File: config.mk
export PLATFORM = ihp-sg13g2
export DESIGN_NAME = serial_adder_ctrl
export DESIGN_NICKNAME = d
export VERILOG_FILES = /design/src/rtl/serial_add_pkg.sv /design/src/rtl/add2_slice.sv /design/src/rtl/serial_adder_ctrl.sv
export SDC_FILE = /design/constraint.sdc
export NUM_CORES = 1
export LEC_CHECK = 0
export BUFFER_PORTS_ARGS = -buffer_cell sg13g2_buf_2
export CAP_MARGIN = 5
export CORE_MARGIN = 18
export CORE_UTILIZATION = 50
export CTS_BUF_LIST = sg13g2_buf_16
export CTS_CLUSTER_DIAMETER = 200
export DETAILED_ROUTE_END_ITERATION = 8
export PLACE_DENSITY_LB_ADDON = 0.25
export REMOVE_ABC_BUFFERS = 1
export SLEW_MARGIN = 5
export SYNTH_ARGS = -nofsm -noshare
export SYNTH_HDL_FRONTEND = slang
export SYNTH_SLANG_ARGS = --single-unit
File: constraint.sdc
create_clock -name clk -period 1.1 [get_ports clk]
set_input_delay 0.11 -clock clk [delete_from_list [all_inputs] [get_ports clk]]
set_output_delay 0.11 -clock clk [all_outputs]
set_load 0.01 [all_outputs]
File: src/rtl/serial_add_pkg.sv
// serial_add_pkg: shared state encoding and sizing helpers for the serial adder controller.
package serial_add_pkg;

    typedef enum logic [1:0] {IDLE, RUN, DONE} state_t;

    localparam int DEFAULT_WIDTH = 8;

    function automatic bit width_ok(input int width);
        return width >= 2 && width % 2 == 0;
    endfunction

    function automatic int idx_width(input int width);
        return (width / 2) <= 1 ? 1 : $clog2(width / 2);
    endfunction

endpackage

File: src/rtl/add2_slice.sv
// add2_slice: combinational 2-bit adder slice with carry-in and carry-out.
module add2_slice (
    input  logic [1:0] a,
    input  logic [1:0] b,
    input  logic       ci,
    output logic [1:0] s,
    output logic       co
);

    assign {co, s} = {1'b0, a} + {1'b0, b} + {2'b00, ci};

endmodule

File: src/rtl/serial_adder_ctrl.sv
// serial_adder_ctrl: WIDTH-bit add over WIDTH/2 cycles through one 2-bit slice.
// Define SERIAL_ADD_SUB_EN to add the sub port (a-b computed as a+~b+1).
module serial_adder_ctrl
    import serial_add_pkg::*;
#(
    parameter int WIDTH = DEFAULT_WIDTH
) (
    input  logic             clk,
    input  logic             rst_n,
    input  logic             in_valid,
    output logic             in_ready,
    input  logic [WIDTH-1:0] a,
    input  logic [WIDTH-1:0] b,
`ifdef SERIAL_ADD_SUB_EN
    input  logic             sub,
`endif
    output logic             out_valid,
    input  logic             out_ready,
    output logic [WIDTH-1:0] sum,
    output logic             cout
);

    localparam int N  = width_ok(WIDTH) ? WIDTH / 2 : 1;
    localparam int IW = idx_width(WIDTH);

    state_t           state_q, state_d;
    logic [IW-1:0]    idx_q, idx_d;
    logic             carry_q, carry_d;
    logic [WIDTH-1:0] a_q, a_d, b_q, b_d, sum_q, sum_d;
    logic             cout_q, cout_d, out_valid_q, out_valid_d, in_ready_q, in_ready_d;
    logic             sub_i;
    logic [1:0]       slice_s;
    logic             slice_c;

`ifdef SERIAL_ADD_SUB_EN
    assign sub_i = sub;
`else
    assign sub_i = 1'b0;
`endif

    add2_slice u_slice (
        .a  (a_q[{idx_q, 1'b0} +: 2]),
        .b  (b_q[{idx_q, 1'b0} +: 2]),
        .ci (carry_q),
        .s  (slice_s),
        .co (slice_c)
    );

    always_comb begin
        state_d     = state_q;
        idx_d       = idx_q;
        carry_d     = carry_q;
        a_d         = a_q;
        b_d         = b_q;
        sum_d       = sum_q;
        cout_d      = cout_q;
        out_valid_d = out_valid_q;
        in_ready_d  = in_ready_q;
        case (state_q)
            IDLE: if (in_valid && in_ready_q) begin
                a_d        = a;
                b_d        = b ^ {WIDTH{sub_i}};
                carry_d    = sub_i;
                idx_d      = '0;
                sum_d      = '0;
                in_ready_d = 1'b0;
                state_d    = RUN;
            end
            RUN: begin
                sum_d[{idx_q, 1'b0} +: 2] = slice_s;
                carry_d = slice_c;
                idx_d   = idx_q + 1'b1;
                if (idx_q == IW'(N - 1)) begin
                    cout_d      = slice_c;
                    out_valid_d = 1'b1;
                    state_d     = DONE;
                end
            end
            DONE: if (out_ready) begin
                out_valid_d = 1'b0;
                in_ready_d  = 1'b1;
                state_d     = IDLE;
            end
            default: state_d = IDLE;
        endcase
    end

    // Operand registers need no reset: they are always reloaded on accept.
    always_ff @(posedge clk or negedge rst_n) begin
        if (!rst_n) begin
            state_q     <= IDLE;
            idx_q       <= '0;
            carry_q     <= 1'b0;
            sum_q       <= '0;
            cout_q      <= 1'b0;
            out_valid_q <= 1'b0;
            in_ready_q  <= 1'b1;
        end else begin
            state_q     <= state_d;
            idx_q       <= idx_d;
            carry_q     <= carry_d;
            sum_q       <= sum_d;
            cout_q      <= cout_d;
            out_valid_q <= out_valid_d;
            in_ready_q  <= in_ready_d;
        end
    end

    always_ff @(posedge clk) begin
        a_q <= a_d;
        b_q <= b_d;
    end

    assign in_ready  = in_ready_q;
    assign out_valid = out_valid_q;
    assign sum       = sum_q;
    assign cout      = cout_q;

endmodule

==> flow_metrics.tcl, run 1 <==
set metrics [dict create \
    hold_path.class "in2reg" \
    synth_top_area_share_pct 54.4 \
    drive_gt1_share_pct 27.0 \
    synth_flop_cell "dfrbpq_1" \
    grt_antenna_before_repair 0 \
    leakage_nw 131 \
    clock_sinks 32 \
    fillCellCount 255 \
    cts_buffer_depth 2 \
    rr_startpoint "idx_q[1]$_DFFE_PN0P_" \
    yosysSeqAreaShare_pct 54.4 \
    violations "setup timing" \
    slowest_stage "mux4_1" \
    multi_input_area_mm2 0.00120 \
    syn_area_mm2 0.00288 \
    yosys-top-cells-count "32 x dfrbpq_1, 20 x mux2_1, 9 x o21ai_1" \
    yosysUniqueCellTypes 28 \
    num_vias 1146 \
    grt_pass1_wl_um 7790 \
    numCtsBuffers 9 \
    nWellTaps 0 \
    areaGrowthSynthToFinish_pct 31.3 \
    die_w_um 112 \
    critPathMaxStageDelay_ns 0.26 \
    critPathMaxFanout 3 \
    synth_cells 132 \
    core_area_mm2 0.00541 \
    worstPathCellList "buf_8, mux4_1, xnor2_1, xnor2_1, buf_2, mux2_1" \
    ir_drop_mv 9.15 \
    hpwlAfterDp_um 3700 \
    viasPerCell 5.73 \
    rsz0062_at_grt "true" \
    status "finished, violations left" \
    port_buffers 30 \
    drc 0 \
    yosysTopAreaCell "dfrbpq_1" \
    max_freq_mhz 880 \
    first_pass_iters 4 \
    antenna_cells 0 \
    worst_skew_pair.late_latency_ns 0.16 \
    fin_crit_sh_pct 103 \
    ios 31 \
    dp.cells 187 \
    final_hold_viol_count 0 \
    dr_wl_metal4_um 123 \
    crit_top_cell "xnor2_1" \
    synth_most_common_cell "dfrbpq_1" \
    metal2_length_um 2770 \
    initial_utilization_pct 53.2 \
    min_from "out_ready" \
    die_h_um 112 \
    fin_tns_setup_ns -0.183 \
    arrival_ns 1.17 \
    setup.worst_path.class "reg2reg" \
    min_period_ns 1.14 \
    pre_cts_ws_ns -0.0432 \
    grtUsageTotal_pct 5.84 \
    crit_start "idx_q[1]$_DFFE_PN0P_" \
    syn_area_per_cell_um2 21.8 \
    final_nets 222 \
    required_ns 1.14 \
    ctsRootBufferMaster "buf_16" \
    setup_ws_ns -0.0362 \
    yosysWarnings 1 \
    crit_family "multiplexers" \
    die-area_mm2 0.0125 \
    critPathBufInv 2 \
    routedWlPerCell_um 24.5 \
    highest_layer "Metal4" \
    grt.overflow.total 0 \
    initialDrtViolationCount 48 \
    finalMaxSlewViolations 0 \
    ys_ff_latch 32 \
    pwr_density_cell_mw_per_mm2 1530 \
    skew_ns 0.00435 \
    cts_hold_buf 0 \
    ys_top_cells_by_area "dfrbpq_1 54%, mux2_1 13%, mux4_1 5.3%" \
    clk_pin_slew_ns 0.02 \
    placementRows 19 \
    final_cells 200 \
    slew_headroom_pct 91.0 \
    grt_max_degree 9 \
    drv_cap 0 \
    drv_fanout 0 \
    ant_nets 0 \
    regArea_mm2 0.00157 \
    wl_um 4910 \
    routabilityCongestion 0.503 \
    endpoint_kind "flop" \
    finalSetupViolations 8 \
    routed-wl-metal3_um 2020 \
    worstMarginPinSlew_ns 0.226 \
    cp-start-kind "flop" \
    cts_tree "built" \
    htree_levels 3 \
    grt_pass1_vias 1172 \
]
[logic make-up (layout without fill, tap and decap cells)]
group	count (synthesis)	after routing	share of synthesized area, %
AO/OA/AOI/OAI	18	18	6.86
AND/OR/NAND/NOR	44	44	15.1
flip-flops	32	32	54.4
buffers and inverters	10	63	4.03
multiplexers	24	24	17.9
XOR/XNOR	3	3	1.51
other	1	16	0.252
[worst paths after layout]
kind	cells after the start	endpoint	slack, ns
max	6	sum[4]$_DFFE_PN0P_	-0.04
min	2	state_q[1]$_DFFE_PN0P_	0.12
max reg2reg	6	sum[4]$_DFFE_PN0P_	-0.04
min reg2reg	2	cout$_DFFE_PN0P_	0.29
max in group asynchronous	2	idx_q[0]$_DFFE_PN0P_	0.66
min in group asynchronous	1	sum[6]$_DFFE_PN0P_	0.14
[layout by cell type, fill, tap and decap left out, types with 3 or more instances in the layout]
cell      count
o21ai_1       9
and2_1        4
nor2_1        3
mux2_1       20
xnor2_1       3
buf_16        9
nand2_1       6
nand3b_1      5
nand4_1       4
buf_2        34
mux4_1        4
a221oi_1      4
nand2b_2      3
dfrbpq_1     31
buf_1        15
nand3_1       6
tiehi        16
[sequential cells by signal (all words and copies together) (netlist names)]
signal	count
a_q	8
b_q	8
carry_q	1
cout	1
idx_q	2
in_ready	1
out_valid	1
state_q	2
sum	8
[layer usage]
metal | track usage, % | vias to the layer above
Metal5 | 0 | -
Metal1 | - | 632
Metal4 | 0 | 0
Metal2 | 15.6 | 488
Metal3 | 8.64 | 26
[area by class of cell]
type	instances	share of cell area, %
flip-flops and latches	32	41.5
multi-input cells	89	31.7
repair buffers	52	12.7
clock buffers	9	10.8
tie cells	16	3.07
inverters	2	0.288
[power by group]
group,internal (mW),total [mW],switching [mW]
Combinational,0.920,1.69,0.765
Sequential,2.29,2.50,0.211
Clock,1.18,1.58,0.400
[per-stage QoR]
stage	power [mW]	utilization [%]	instance area (um^2)	hold slack (ns)
5_1_grt	6.06	69.9	3780	0.113
2_1_floorplan	3.50	-	2880	0.191
6_report	5.77	69.9	3780	0.115
4_1_cts	5.78	69.8	3780	0.110
3_5_place_dp	4.02	61.3	3320	0.278
3_3_place_gp	3.95	61.3	3320	0.265
[what timing repair did]
action	CTS	global route
resized for setup	5	2
endpoints found under the setup margin	8	9
setup buffers	4	0
pin swaps	4	3
Power figures use the tool's default switching activity.
==> inputs of run 2 (changes only) <==
- CTS_CLUSTER_SIZE: not set -> 7
- clock period: 1.1 -> 1.3 ns (I/O delays scaled with it)
==> run 2 against run 1 <==
The flow now finishes without violations. Sequential cell count unchanged. Register-to-register slack improved by 0.20 ns. Combinational power decreased by 28%. Setup slack improved by 0.20 ns. Non-clock buffer count decreased by 11. Die area unchanged. Design area decreased by 3.5%. Critical endpoint is now sum[3]$_DFFE_PN0P_. Largest power group unchanged.
==> flow_metrics.tcl, run 2 (synthesis results as in run 1) <==
set metrics [dict create \
    final_cell_mix "31 x dfrbpq_1, 31 x buf_2, 20 x mux2_1, 16 x tiehi, 10 x buf_1" \
    drive_gt1_share_pct 23.8 \
    nWellTaps 0 \
    p_comb_share_pct 25.8 \
    port_buffers 30 \
    setup.worst_path.class "reg2reg" \
    max_freq_mhz 878 \
    pre_cts_ws_ns 0.102 \
    antenna_cells 0 \
    power_frac_clock_pct 28.5 \
    cts_tree "built" \
    status "complete, no violations" \
    areaGrowthSynthToFinish_pct 26.6 \
    slew_headroom_pct 89.8 \
    arrival_ns 1.17 \
    critPathMaxFanout 8 \
    die-area_mm2 0.0125 \
    hold-worst-slack_ns 0.130 \
    routed-wl-metal3_um 1900 \
    drv_fanout 0 \
    swShare_pct 23.9 \
    dr_wl_metal4_um 141 \
    clk_pin_slew_ns 0.02 \
    ctsRootBufferMaster "buf_16" \
    fin_tns_setup_ns 0 \
    fin_util_pct 67.4 \
    p_int_mw 3.57 \
    cts_hold_buf 0 \
    endpoint_kind "flop" \
    fin_crit_sh_pct 87.6 \
    first_pass_iters 4 \
    grt_pass1_wl_um 7780 \
    cts_buffer_depth 2 \
    drv_cap 0 \
    wl_um 4800 \
    worst_skew_pair.late_latency_ns 0.16 \
    routedWlPerCell_um 25.4 \
    final_nets 211 \
    die_w_um 112 \
    seq_power_share_pct 45.7 \
    switchingPower_mw 1.12 \
    grt_max_degree 9 \
    min_period_ns 1.14 \
    hpwlAfterDp_um 3860 \
    cts_setup_buffers 0 \
    initial_utilization_pct 53.2 \
    grt_antenna_before_repair 0 \
    cp-start-kind "flop" \
    rsz0062_at_grt "false" \
    grt.overflow.total 0 \
    grtUsageTotal_pct 5.83 \
    power_mw 4.68 \
    hold_path.class "in2reg" \
    ios 31 \
    num_vias 1138 \
    ant_nets 0 \
    pwr_density_cell_mw_per_mm2 1280 \
    initialDrtViolationCount 71 \
    leakage_nw 139 \
    core_area_mm2 0.00541 \
    clock_sinks 32 \
    ir_drop_mv 33.5 \
    metal2_length_um 2760 \
    routabilityCongestion 0.506 \
    final_hold_viol_count 0 \
    drc 0 \
    finalMaxSlewViolations 0 \
    viasPerCell 6.02 \
    setup_ws_ns 0.161 \
    die_h_um 112 \
    skew_ns 0.00541 \
    htree_levels 3 \
    grt_pass1_vias 1189 \
    placementRows 19 \
    numCtsBuffers 9 \
    finalSetupViolations 0 \
    worstMarginPinSlew_ns 0.255 \
    required_ns 1.33 \
]
[run 2: worst max-delay path, stage by stage, from the launching register on]
cell      delay, ns
dfrbpq_2       0.24
mux4_1         0.29
or2_1          0.21
a221oi_1       0.18
nand3b_1       0.10
[run 2: stage by stage]
step | cell area [um^2] | cells
floorplan | 2880 | 139
global placement | 3240 | 180
detailed placement | 3240 | 180
CTS | 3650 | 189
global route | 3650 | 189
finish | 3650 | 189
[run 2: per-layer routing]
metal	GRT usage [%]	part of all wire [%]
Metal4	0.116	2.9
Metal2	15.9	58
Metal3	8.29	40
Metal5	0	0
[run 2: repair_timing]
item | CTS | global route
endpoints found under the setup margin | 0 | 1
gates resized for setup | 0 | 1
endpoints found under the hold margin | 0 | 0
[run 2: worst paths after layout]
kind,from,to,slack (ns),cells after the start
max,idx_q[1]$_DFFE_PN0P_,sum[3]$_DFFE_PN0P_,0.16,4
min,out_ready,state_q[1]$_DFFE_PN0P_,0.13,2
max reg2reg,idx_q[1]$_DFFE_PN0P_,sum[3]$_DFFE_PN0P_,0.16,4
min reg2reg,b_q[3]$_DFFE_PP_,b_q[3]$_DFFE_PP_,0.31,1
max in group asynchronous,rst_n,cout$_DFFE_PN0P_,0.85,2
min in group asynchronous,rst_n,sum[6]$_DFFE_PN0P_,0.38,2
[run 2: power by group through the flow]
| stage | Sequential (mW) | Clock, mW | Combinational [mW] |
|---|---|---|---|
| floorplan | 2.12 | 0 | 0.833 |
| global placement | 2.14 | 0 | 1.15 |
| detailed placement | 2.15 | 0 | 1.20 |
| CTS | 2.15 | 1.36 | 1.21 |
| global route | 2.19 | 1.39 | 1.33 |
| finish | 2.14 | 1.34 | 1.21 |
[run 2: final cells by class]
| class | count | area [um^2] |
|---|---|---|
| Sequential cell | 32 | 1570 |
| Fill cell | 254 | 1760 |
| Multi-Input combinational cell | 89 | 1190 |
| Timing Repair Buffer | 41 | 354 |
| Clock buffer | 9 | 408 |
| Tie cell | 16 | 116 |
| Inverter | 2 | 10.9 |
